`config.mk`:
```
export PLATFORM = ihp-sg13g2
export DESIGN_NAME = tema3_3a_sw_led
export DESIGN_NICKNAME = d
export VERILOG_FILES = /design/src/rtl/tema3_3a_sw_led.sv
export SDC_FILE = /design/constraint.sdc
export NUM_CORES = 1
export LEC_CHECK = 0
export ABC_AREA = 0
export BUFFER_PORTS_ARGS = -buffer_cell sg13g2_buf_2
export CAP_MARGIN = 15
export CORE_MARGIN = 17
export CORE_UTILIZATION = 39
export CTS_BUF_LIST = sg13g2_buf_16
export DETAILED_ROUTE_END_ITERATION = 8
export GPL_ROUTABILITY_DRIVEN = 0
export GPL_TIMING_DRIVEN = 0
export HOLD_SLACK_MARGIN = 0.12
export SYNTH_ARGS = -nofsm -noshare
export SYNTH_HDL_FRONTEND = slang
export SYNTH_SLANG_ARGS = --single-unit
```
`constraint.sdc`:
```
create_clock -name clk -period 1.2 [get_ports clk]
set_input_delay 0.24 -clock clk [delete_from_list [all_inputs] [get_ports clk]]
set_output_delay 0.24 -clock clk [all_outputs]
set_load 0.02 [all_outputs]
```
`src/rtl/tema3_3a_sw_led.sv`:
```
// Switch-to-LED converter: 2-flop synchronizer, per-bit debounce filter,
// and a registered binary-reflected Gray code of the filtered switches on the LEDs.
module tema3_3a_sw_led #(
  parameter int DEBOUNCE_CYCLES = 4
) (
  input  logic       clk,
  input  logic       rst_n,
  input  logic [3:0] sw,
  output logic [3:0] led
);

  localparam int CW = $clog2(DEBOUNCE_CYCLES + 1);
  localparam logic [CW-1:0] CNT_LAST = CW'(DEBOUNCE_CYCLES - 1);

  logic [3:0] sync1_q;
  logic [3:0] sync2_q;
  logic [3:0] filt_vec;
  logic [3:0] led_q;
  logic [3:0] led_d;

  always_ff @(posedge clk or negedge rst_n) begin
    if (!rst_n) begin
      sync1_q <= 4'b0000;
      sync2_q <= 4'b0000;
    end else begin
      sync1_q <= sw;
      sync2_q <= sync1_q;
    end
  end

  // Each bit owns its counter, so simultaneous changes settle on the same edge.
  for (genvar gi = 0; gi < 4; gi++) begin : g_debounce
    logic          filt_q;
    logic          filt_d;
    logic [CW-1:0] cnt_q;
    logic [CW-1:0] cnt_d;

    always_comb begin
      filt_d = filt_q;
      cnt_d  = '0;
      if (sync2_q[gi] != filt_q) begin
        if (cnt_q == CNT_LAST) begin
          filt_d = sync2_q[gi];
        end else begin
          cnt_d = cnt_q + CW'(1);
        end
      end
    end

    always_ff @(posedge clk or negedge rst_n) begin
      if (!rst_n) begin
        filt_q <= 1'b0;
        cnt_q  <= '0;
      end else begin
        filt_q <= filt_d;
        cnt_q  <= cnt_d;
      end
    end

    assign filt_vec[gi] = filt_q;
  end

  assign led_d = filt_vec ^ (filt_vec >> 1);

  always_ff @(posedge clk or negedge rst_n) begin
    if (!rst_n) begin
      led_q <= 4'b0000;
    end else begin
      led_q <= led_d;
    end
  end

  assign led = led_q;

endmodule

```
==> run summary, run 1 <==
==================================================================================
Run status                                                            finished clean
Main combinational cell family by area after synthesis                simple AND/OR/NAND/NOR gates
Net count of the finished layout                                                94
Cell class contributing the biggest share of worst-path delay         buffers and inverters
Cell type of the slowest stage on the worst timing path               sg13g2_buf_1
Transition time at the pin with the least slew margin                    0.2245 ns
Count of inserted tapcells                                                       0
RSZ-0062 raised after global routing                                         false
TritonCTS Buffers                                                                5
Complex-gate fraction of the synthesized area                                   0%
Xor and xnor area share after synthesis                                     8.835%
Post-synthesis simple-gate area fraction                                    10.04%
Die width                                                                 102.1 um
Initial antenna violation count                                                  0
Metal3 WL                                                                   880 um
Synthesized flop and latch total                                                28
Die Area                                                                10420 um^2
Clock tree from TritonCTS                                                     done
Critical Path Fanout Max                                                         8
Signed area change from the synthesized netlist to the final layout         19.08%
Top Layer Used                                                              Metal3
Worst min path class                                                    reg -> reg
Residual overflow from global routing                                            0
Total Power Consumption                                                   2.931 mW
Maximum number of pins on one net before global-route repair                     9
Slew HR                                                                     91.05%
First-pass iteration count of the detailed router                                4
Worst clock skew                                                      0.0008296 ns
Cells along the critical path                                         buf_2 -> buf_1 -> buf_1
Clock latency of the later-clocked register in the worst-skew pair         0.13 ns
Largest voltage drop on the vdd net                                      0.01644 V
WL/cell                                                                   21.30 um
Number of antenna repair diodes                                                  0
Clock root cell                                                       sg13g2_buf_16
Total number of vias                                                           488
Required time of the critical path                                         1.15 ns
Synth Net Count                                                                 73
Worst setup slack before clock tree synthesis                            0.3841 ns
Remaining DRCs                                                                   0
Sequential fraction of design power                                          59.2%
Clock sink count                                                                28
Number of buffers added on ports                                                 9
Maximum buffer depth of the clock tree                                           2
Combinational cell fraction of total power                                   12.0%
Pins over their slew limit                                                       0
Internal Dissipation                                                      2.418 mW
Leakage component of the power                                            151.2 nW
Initial Util                                                                41.55%
CP Buf/Inv Count                                                                 3
Sw Pwr                                                                   0.5126 mW
Max Cap Viol                                                                     0
Instance count of the mapped netlist                                            67
Floorplan Core Area                                                      4349 um^2
Layout cell share with drive strength beyond 1                              16.28%
Clock network fraction of total power                                        28.8%
Metal4 routed wirelength                                                      0 um
Site Rows                                                                       17
Count of cell types in the netlist                                               9
Hold violation count in the final report                                         0
# fillers                                                                      241
Vias in the first global route                                                 557
Number of nets with antenna violations after detailed routing                    0
Net Sw Frac                                                                 17.49%
Total routing resource utilization after global routing                     2.998%
Power per standard cell area                                          1362 nW/um^2
Syn Area/Cell                                                           26.97 um^2
Io pins                                                                         10
Sequential fraction of the synthesis area                                   75.90%
Number of DRC markers after the initial detailed-route iteration                11
Resized Gates After CTS                                                          0
Half-perimeter wire length after placement                                1.367 mm
Fin crit period                                                          0.6568 ns
Count of hold buffers inserted by post-cts repair                                0
Total number of yosys warnings                                                   1
Metal2 routed wirelength after detailed routing                             952 um
Mux cell area share after synthesis                                         4.016%
Post-Syn Area                                                            1807 um^2
Cell type with the highest occurrence count on the critical path      sg13g2_buf_1
Clk slew on worst S/H paths                                                0.02 ns
Type of destination of the critical path                              asynchronous set/reset pin
Die span in y                                                             102.1 um
Number of max-fanout violations in the final report                              0
Wire length of the first global-routing pass                              3.189 mm
Post-CTS setup buffer count                                                      0
Share of the clock period used by the worst path                            54.74%
Sort of element at the start of the critical path                     primary input
Ratio of routed vias to standard cells                                       5.674
CP Class                                                               in -> async
CTS HTree Levels                                                                 2
Final worst setup slack                                                  0.5432 ns
Top achievable clock speed                                               1.522 GHz
Total of endpoints with negative setup slack in the final report                 0
Slowest stage delay, CP                                                    0.22 ns
Sum of negative setup slack                                                   0 ns
Total Routed Length                                                       1.832 mm
Arrival time of the worst setup path                                       0.61 ns
==================================================================================
worst reg2reg max path: cells and delay by family, from the launching register on:
kind | cells | stage delay [ns]
muxes | 1 | 0.16
and+or+nand+nor | 1 | 0.13
DFF | 1 | 0.21
registers in the layout, summed over array words and instances, names as in the netlist:
| name | cells |
|---|---|
| g_debounce.cnt_q | 12 |
| led | 4 |
| sync2_q | 4 |
| sync1_q | 4 |
| g_debounce.filt_q | 4 |
cells in the mapped netlist (all sizes together):
master	instances	area share, %
and2	4	2.0
dfrbpq	28	76
inv	4	1.2
mux2	4	4.0
nand3b	4	2.8
nor2	8	3.2
nor3	4	2.0
xnor2	8	6.4
xor2	3	2.4
path summary, 6_finish.rpt:
kind                                                  startpoint                               end  slack, ns  depth (start not counted)
worst min-delay path                        sync1_q[0]$_DFF_PN0_              sync2_q[0]$_DFF_PN0_       0.19                          0
max in group clk                                led[1]$_DFF_PN0_                            led[1]       0.57                          1
worst max register to register  g_debounce[1].cnt_q[0]$_DFF_PN0_  g_debounce[1].filt_q$_DFFE_PN0P_       0.58                          2
min in group asynchronous                                  rst_n              sync1_q[2]$_DFF_PN0_       0.57                          3
worst min register to register              sync1_q[0]$_DFF_PN0_              sync2_q[0]$_DFF_PN0_       0.19                          0
worst max-delay path                                       rst_n  g_debounce[0].cnt_q[2]$_DFF_PN0_       0.54                          3
cell type report:
type / count / area (um^2) / area share (%)
multi-input cells: 35 / 413.7 / 19.22
inverters: 4 / 21.77 / 1.012
clock buffers: 5 / 226.8 / 10.54
flip-flops and latches: 28 / 1372 / 63.74
repair buffers: 14 / 117.9 / 5.481
stage by stage:
step	cell area [um^2]	cells	utilization, %	hold slack, ns
CTS	2152	86	49.48	0.1879
detailed placement	1925	81	44.26	0.1842
global placement	1889	76	43.43	0.1845
finish	2152	86	49.48	0.1890
global route	2152	86	49.48	0.1870
floorplan	1807	67	-	0.1836
power by group through the flow:
stage	logic, mW	clock network [mW]	registers, mW
floorplan	0.218	0	1.76
global placement	0.344	0	1.74
detailed placement	0.356	0	1.75
CTS	0.361	0.859	1.74
global route	0.403	0.890	1.76
finish	0.352	0.843	1.74
layout by cell type (no fill, tap or decap):
| cell | instances |
|---|---|
| sg13g2_dfrbpq_1 | 28 |
| sg13g2_nor3_1 | 4 |
| sg13g2_xor2_1 | 3 |
| sg13g2_mux2_1 | 4 |
| sg13g2_buf_1 | 5 |
| sg13g2_nor2_1 | 8 |
| sg13g2_nand3b_1 | 4 |
| sg13g2_buf_2 | 9 |
| sg13g2_buf_16 | 5 |
| sg13g2_and2_1 | 4 |
| sg13g2_inv_1 | 4 |
| sg13g2_xnor2_1 | 8 |
logic make-up (layout without fill, tap and decap cells):
group         count (synthesis)  in the layout
xor+xnor                     11             11
buf+inv                       4             23
flops                        28             28
mux                           4              4
simple gates                 20             20
per-layer routing:
metal,up-vias,track usage (%)
Metal5,-,0
Metal4,0,0
Metal3,0,5.139
Metal2,210,7.096
Metal1,278,-
(Power assumes the default switching activity.)
==> run 2: changes to the inputs <==
==> constraint.sdc (replaced) <==
create_clock -name clk -period 0.8 [get_ports clk]
set_input_delay 0.16 -clock clk [delete_from_list [all_inputs] [get_ports clk]]
set_output_delay 0.16 -clock clk [all_outputs]
set_load 0.02 [all_outputs]
==> run 2 against run 1 <==
Power up 50%. Highest routed layer unchanged. Final cell count grew 4.7%. Clock skew barely moved. Largest cell class unchanged. Critical endpoint is now g_debounce[1].filt_q$_DFFE_PN0P_. Non-clock buffer count up 4.
==> run summary, run 2 (synthesis results as in run 1) <==
==================================================================================
Run status                                                            finished clean   unchanged
Layout cell share with drive strength beyond 1                              15.56%   was 16.28%
Worst hold path endpoint                                              sync2_q[0]$_DFF_PN0_   unchanged
Number of buffers added on ports                                                 9   unchanged
Metal4 routed wirelength                                                      0 um   unchanged
TritonCTS Buffers                                                                5   unchanged
Number of antenna repair diodes                                                  0   unchanged
Slew HR                                                                     91.04%   was 91.05%
Wire length of the first global-routing pass                              3.261 mm   was 3.189 mm
Clock latency of the later-clocked register in the worst-skew pair         0.13 ns   about the same
Floorplan Core Area                                                      4349 um^2   unchanged
Metal2 routed wirelength after detailed routing                             985 um   was 952 um
Commonest non-fill, non-tap cell in the layout                        sg13g2_dfrbpq_1   unchanged
R2R depth                                                                        2   unchanged
Total routing resource utilization after global routing                     3.047%   was 2.998%
Setup slack, reg-to-reg                                                    0.18 ns   was 0.58 ns
Maximum number of pins on one net before global-route repair                     9   unchanged
Total number of vias                                                           498   was 488
Leakage component of the power                                            148.4 nW   was 151.2 nW
Register containing the most flip-flops in the final layout           g_debounce.cnt_q   unchanged
CP Class                                                                reg -> reg   was in -> async
Total of endpoints with negative setup slack in the final report                 0   unchanged
Sort of element at the start of the critical path                        flip-flop   was primary input
Slowest stage delay, CP                                                    0.21 ns   was 0.22 ns
Ratio of routed vias to standard cells                                       5.533   was 5.674
Initial antenna violation count                                                  0   unchanged
Clock root cell                                                       sg13g2_buf_16   unchanged
Number of flip-flops in the largest register                                    12   unchanged
Vias in the first global route                                                 560   was 557
Cells along the critical path                                         nand3b_1 -> mux2_1   was buf_2 -> buf_1 -> buf_1
Transition time at the pin with the least slew margin                    0.2247 ns   was 0.2245 ns
Type of destination of the critical path                                 flip-flop   was asynchronous set/reset pin
Clock sink count                                                                28   unchanged
Clk slew on worst S/H paths                                                0.02 ns   about the same
Worst min path class                                                    reg -> reg   unchanged
Worst hold slack                                                         0.1890 ns   about the same
Signed area change from the synthesized netlist to the final layout         22.69%   was 19.08%
Total Routed Length                                                       1.854 mm   was 1.832 mm
Top library cells by usage in the layout, fill and taps aside         sg13g2_dfrbpq_1 (28), sg13g2_buf_2 (9), sg13g2_xnor2_1 (8), sg13g2_nor2_1 (8)   unchanged
WL/cell                                                                   20.60 um   was 21.30 um
Number of nets with antenna violations after detailed routing                    0   unchanged
Sum of negative setup slack                                                   0 ns   unchanged
Terminus of the critical flop-to-flop path                            g_debounce[1].filt_q$_DFFE_PN0P_   unchanged
Initial Util                                                                41.55%   unchanged
Cell type of the slowest stage on the worst timing path               sg13g2_dfrbpq_1   was sg13g2_buf_1
Pins over their slew limit                                                       0   unchanged
Die Area                                                                10420 um^2   unchanged
Total Power Consumption                                                   4.408 mW   was 2.931 mW
Power per standard cell area                                          1988 nW/um^2   was 1362 nW/um^2
Metal3 WL                                                                   868 um   was 880 um
Hold violation count in the final report                                         0   unchanged
CTS HTree Levels                                                                 2   unchanged
Die width                                                                 102.1 um   unchanged
Maximum buffer depth of the clock tree                                           2   unchanged
Count of inserted tapcells                                                       0   unchanged
Required time of the critical path                                         0.82 ns   was 1.15 ns
Number of cells on the worst hold path                                           0   unchanged
Fin crit period                                                          0.6229 ns
Site Rows                                                                       17   unchanged
Largest voltage drop on the vdd net                                      0.02928 V   was 0.01644 V
Die span in y                                                             102.1 um   unchanged
Residual overflow from global routing                                            0   unchanged
RSZ-0062 raised after global routing                                         false   unchanged
Half-perimeter wire length after placement                                1.367 mm   unchanged
Worst clock skew                                                      0.0008302 ns   was 0.0008296 ns
Resized Gates After CTS                                                          0   unchanged
Remaining DRCs                                                                   0   unchanged
Clock tree from TritonCTS                                                     done   unchanged
Io pins                                                                         10   unchanged
Arrival time of the worst setup path                                       0.64 ns   was 0.61 ns
FF-to-FF Start                                                        g_debounce[1].cnt_q[0]$_DFF_PN0_   unchanged
Net count of the finished layout                                                98   was 94
Number of DRC markers after the initial detailed-route iteration                11   unchanged
Share of the clock period used by the worst path                            77.86%
Number of max-fanout violations in the final report                              0   unchanged
Source of the worst hold timing path                                  sync1_q[0]$_DFF_PN0_   unchanged
First-pass iteration count of the detailed router                                4   unchanged
Critical Path Fanout Max                                                         4   was 8
Top achievable clock speed                                               1.605 GHz
Max Cap Viol                                                                     0   unchanged
==================================================================================
==> run 2: metrics by stage <==
stage / cell area (um^2) / instances / setup WS [ns] / utilization, %
finish: 2217 / 90 / 0.1771 / 50.98
global route: 2217 / 90 / 0.1041 / 50.98
CTS: 2217 / 90 / 0.1797 / 50.98
detailed placement: 1925 / 81 / 0.06412 / 44.26
global placement: 1889 / 76 / 0.08835 / 43.43
floorplan: 1807 / 67 / 0.2550 / -
==> run 2: layer usage <==
| metal | part of all wire, % | track usage (%) | up-vias |
|---|---|---|---|
| Metal1 | - | - | 286 |
| Metal2 | 53 | 7.330 | 212 |
| Metal3 | 47 | 5.139 | 0 |
| Metal4 | 0 | 0 | 0 |
| Metal5 | 0 | 0 | - |
==> run 2: area by class of cell <==
cell class / count / area [um^2]
Clock buffer: 5 / 226.8
Fill cell: 236 / 2132
Inverter: 4 / 21.77
Multi-Input combinational cell: 35 / 413.7
Sequential cell: 28 / 1372
Timing Repair Buffer: 18 / 183.3
==> run 2: worst max-delay path by stage <==
stage | from | endpoint | slack (ns) | cells after the start
after floorplan | g_debounce[3].cnt_q[0]$_DFF_PN0_ | g_debounce[3].filt_q$_DFFE_PN0P_ | 0.25 | 2
after global placement | rst_n | g_debounce[1].cnt_q[2]$_DFF_PN0_ | 0.09 | 1
after detailed placement | rst_n | led[0]$_DFF_PN0_ | 0.06 | 3
after CTS | g_debounce[1].cnt_q[0]$_DFF_PN0_ | g_debounce[1].filt_q$_DFFE_PN0P_ | 0.18 | 2
after global routing | g_debounce[1].filt_q$_DFFE_PN0P_ | g_debounce[1].cnt_q[2]$_DFF_PN0_ | 0.10 | 2
final | g_debounce[1].cnt_q[0]$_DFF_PN0_ | g_debounce[1].filt_q$_DFFE_PN0P_ | 0.18 | 2
==> run 2: critical path: cells and delay by family, from the launching register on <==
kind / cells / cell delay (ns)
flops: 1 / 0.21
mux: 1 / 0.16
simple gates: 1 / 0.13
==> run 2: report_power, final <==
part / switching, mW / internal [mW]
combinational: 0.232 / 0.307
clock: 0.355 / 0.909
sequential: 0.182 / 2.42
==> run 2: what timing repair did <==
action,4_1_cts,5_1_grt
hold buffers,4,0
hold endpoints to repair,4,0
endpoints found under the setup margin,0,0
setup buffers,0,0
==> run 3: changes to the inputs <==
--- a/config.mk
+++ b/config.mk
@@ -5,7 +5,7 @@
 export SDC_FILE = /design/constraint.sdc
 export NUM_CORES = 1
 export LEC_CHECK = 0
-export ABC_AREA = 0
+export ABC_AREA = 1
 export BUFFER_PORTS_ARGS = -buffer_cell sg13g2_buf_2
 export CAP_MARGIN = 15
 export CORE_MARGIN = 17
==> run 3 against run 2 <==
Wire length rose by 5.3%. First-iteration DRC count is 36% higher. Area after synthesis rose by 2.4%. Combinational power grew 2%. Worst hold slack better by 0.0014 ns. Via count up 14%. Design area increased by 2.0%. Final cell count rose by 18%. Core utilization grew 0.64 points. Count of clock-buffer cells in the layout unchanged. Critical path type unchanged. Critical endpoint is now g_debounce[1].cnt_q[2]$_DFF_PN0_. Largest power group unchanged. Highest routed layer is now Metal4.
==> run summary, run 3 <==
==================================================================================
Number of antenna repair diodes                                                  0   unchanged
Source of the worst hold timing path                                  sync1_q[1]$_DFF_PN0_   was sync1_q[0]$_DFF_PN0_
Number of buffers added on ports                                                 9   unchanged
Slowest stage delay, CP                                                    0.21 ns   about the same
Leakage component of the power                                            148.1 nW   was 148.4 nW
Count of inserted tapcells                                                       0   unchanged
Max Cap Viol                                                                     0   unchanged
Worst min path class                                                    reg -> reg   unchanged
Net count of the finished layout                                               114   was 98
Type of destination of the critical path                                 flip-flop   unchanged
Leading register cell type out of synthesis                           sg13g2_dfrbpq_1   unchanged
RSZ-0062 raised after global routing                                         false   unchanged
Slew HR                                                                     90.97%   was 91.04%
Io pins                                                                         10   unchanged
Ratio of routed vias to standard cells                                       5.377   was 5.533
Sequential fraction of the synthesis area                                   74.12%   was 75.90%
Die span in y                                                             102.9 um   was 102.1 um
Layout cell share with drive strength beyond 1                              16.98%   was 15.56%
Post-CTS setup buffer count                                                      0   unchanged
Cells along the critical path                                         xnor2_1 -> nor3_1   was nand3b_1 -> mux2_1
Total number of vias                                                           570   was 498
CP Class                                                                reg -> reg   unchanged
Worst setup slack before clock tree synthesis                           0.05083 ns   was 0.06412 ns
Most used standard cell by instance count after synthesis             sg13g2_dfrbpq_1   unchanged
WL/cell                                                                   18.42 um   was 20.60 um
Count of cell types in the netlist                                               8   was 9
Worst clock skew                                                      0.0004950 ns   was 0.0008302 ns
Clock sink count                                                                28   unchanged
Wire length of the first global-routing pass                              3.542 mm   was 3.261 mm
Signed area change from the synthesized netlist to the final layout         22.16%   was 22.69%
Hold violation count in the final report                                         0   unchanged
Clock latency of the later-clocked register in the worst-skew pair         0.13 ns   about the same
Final worst setup slack                                                  0.2057 ns   was 0.1771 ns
Commonest non-fill, non-tap cell in the layout                        sg13g2_dfrbpq_1   unchanged
Total of endpoints with negative setup slack in the final report                 0   unchanged
First-pass iteration count of the detailed router                                4   unchanged
Total number of yosys warnings                                                   1   unchanged
Complex-gate fraction of the synthesized area                                   0%   unchanged
Top achievable clock speed                                               1.683 GHz   was 1.605 GHz
Half-perimeter wire length after placement                                1.470 mm   was 1.367 mm
Maximum number of pins on one net before global-route repair                     9   unchanged
Largest voltage drop on the vdd net                                      0.01161 V   was 0.02928 V
Register containing the most flip-flops in the final layout           g_debounce.cnt_q   unchanged
Vias in the first global route                                                 634   was 560
Arrival time of the worst setup path                                       0.59 ns   was 0.64 ns
Clock root cell                                                       sg13g2_buf_16   unchanged
Sum of negative setup slack                                                   0 ns   unchanged
Transition time at the pin with the least slew margin                    0.2264 ns   was 0.2247 ns
Share of the clock period used by the worst path                            74.28%   was 77.86%
Total routing resource utilization after global routing                     3.088%   was 3.047%
Startpoint of the worst setup timing path                             g_debounce[1].filt_q$_DFFE_PN0P_   was g_debounce[1].cnt_q[0]$_DFF_PN0_
Cell type of the slowest stage on the worst timing path               sg13g2_dfrbpq_1   unchanged
Synth Net Count                                                                 89   was 73
Fin crit period                                                          0.5943 ns   was 0.6229 ns
Top library cells by usage in the layout, fill and taps aside         sg13g2_dfrbpq_1 (28), sg13g2_nor2_1 (12), sg13g2_inv_1 (12), sg13g2_nor3_1 (12), sg13g2_buf_2 (9)   was sg13g2_dfrbpq_1 (28), sg13g2_buf_2 (9), sg13g2_xnor2_1 (8), sg13g2_nor2_1 (8)
Xor and xnor area share after synthesis                                     5.490%   was 8.835%
CTS HTree Levels                                                                 2   unchanged
Syn Area/Cell                                                           22.30 um^2   was 26.97 um^2
Remaining DRCs                                                                   0   unchanged
Post-synth top area share                                                   74.12%   was 75.90%
Instance count of the mapped netlist                                            83   was 67
Main combinational cell family by area after synthesis                simple AND/OR/NAND/NOR gates   unchanged
Area taken by flip-flops and latches                                     1372 um^2   unchanged
Total Power Consumption                                                   4.397 mW   was 4.408 mW
Power per standard cell area                                          1945 nW/um^2   was 1988 nW/um^2
Most frequent cells after synthesis                                   sg13g2_dfrbpq_1 (28), sg13g2_inv_1 (12), sg13g2_nor2_1 (12), sg13g2_nor3_1 (12), sg13g2_nor2b_1 (8)   was sg13g2_dfrbpq_1 (28), sg13g2_nor2_1 (8), sg13g2_xnor2_1 (8)
Post-Syn Area                                                            1851 um^2   was 1807 um^2
Mux cell area share after synthesis                                             0%   was 4.016%
Clock tree from TritonCTS                                                     done   unchanged
Residual overflow from global routing                                            0   unchanged
Multi-input gate area                                                   413.7 um^2   unchanged
Required time of the critical path                                         0.79 ns   was 0.82 ns
TritonCTS Buffers                                                                5   unchanged
Initial antenna violation count                                                  0   unchanged
Sort of element at the start of the critical path                        flip-flop   unchanged
Die width                                                                 102.9 um   was 102.1 um
Number of nets with antenna violations after detailed routing                    0   unchanged
Critical Path Fanout Max                                                         4   unchanged
FF-to-FF Start                                                        g_debounce[1].filt_q$_DFFE_PN0P_   was g_debounce[1].cnt_q[0]$_DFF_PN0_
Pins over their slew limit                                                       0   unchanged
Run status                                                            finished clean   unchanged
Die Area                                                                10590 um^2   was 10420 um^2
Maximum buffer depth of the clock tree                                           2   unchanged
Top cell type by total area after synthesis                           sg13g2_dfrbpq_1   unchanged
Cell class contributing the biggest share of worst-path delay           flip-flops   unchanged
Clk slew on worst S/H paths                                                0.02 ns   about the same
Floorplan Core Area                                                      4380 um^2   was 4349 um^2
Number of flip-flops in the largest register                                    12   unchanged
Synthesized flop and latch total                                                28   unchanged
Number of max-fanout violations in the final report                              0   unchanged
Post-synthesis simple-gate area fraction                                    16.86%   was 10.04%
Total Routed Length                                                       1.953 mm   was 1.854 mm
CP Buf/Inv Count                                                                 0   unchanged
# fillers                                                                      241   was 236
Number of DRC markers after the initial detailed-route iteration                15   was 11
Site Rows                                                                       17   unchanged
Initial Util                                                                42.25%   was 41.55%
Synth top area cells                                                  sg13g2_dfrbpq_1 (74%), sg13g2_nor3_1 (5.9%), sg13g2_nor2_1 (4.7%), sg13g2_nor2b_1 (3.9%), sg13g2_inv_1 (3.5%)   was sg13g2_dfrbpq_1 (76%), sg13g2_xnor2_1 (6.4%), sg13g2_mux2_1 (4.0%), sg13g2_nor2_1 (3.2%), sg13g2_nand3b_1 (2.8%)
==================================================================================
==> run 3: timing repair <==
item,4_1_cts,5_1_grt
hold buffers,4,0
hold endpoints to repair,4,0
endpoints found under the setup margin,0,0
resized for setup,0,0
==> run 3: kinds of logic after synthesis <==
family        count (synthesis)
simple gates                 36
flops                        28
buf+inv                      12
xor+xnor                      7
==> run 3: final timing paths <==
kind                       cells after the start  slack (ns)                          endpoint
max                                            2        0.21  g_debounce[1].cnt_q[2]$_DFF_PN0_
min                                            0        0.19              sync2_q[1]$_DFF_PN0_
max reg2reg                                    2        0.21  g_debounce[1].cnt_q[2]$_DFF_PN0_
min reg2reg                                    0        0.19              sync2_q[1]$_DFF_PN0_
max in group asynchronous                      3        0.22              sync2_q[0]$_DFF_PN0_
min in group asynchronous                      3        0.50  g_debounce[2].cnt_q[2]$_DFF_PN0_
==> run 3: per-stage QoR <==
stage	std cells	utilization (%)	instance area, um^2	hold slack, ns
2_1_floorplan	83	-	1851	0.1836
3_3_place_gp	92	44.12	1932	0.1842
3_5_place_dp	97	44.95	1969	0.1850
5_1_grt	106	51.62	2261	0.1932
4_1_cts	106	51.62	2261	0.1915
6_report	106	51.62	2261	0.1905
==> run 3: routing by layer <==
| layer | wire length [um] | global-route usage, % | up-vias |
|---|---|---|---|
| Metal5 | 0 | 0 | - |
| Metal4 | 1 | 0 | 0 |
| Metal3 | 857 | 4.843 | 2 |
| Metal2 | 1094 | 7.901 | 242 |
| Metal1 | - | - | 326 |
==> run 3: layout make-up <==
class                   count  share of cell area, %
flip-flops and latches     28                  60.67
clock buffers               5                  10.03
repair buffers             18                  8.106
multi-input cells          43                  18.30
inverters                  12                  2.889
==> run 3: where the power goes <==
| part | internal [mW] | total, mW | switching [mW] |
|---|---|---|---|
| Combinational | 0.276 | 0.550 | 0.274 |
| Sequential | 2.42 | 2.58 | 0.164 |
| Clock | 0.909 | 1.26 | 0.355 |
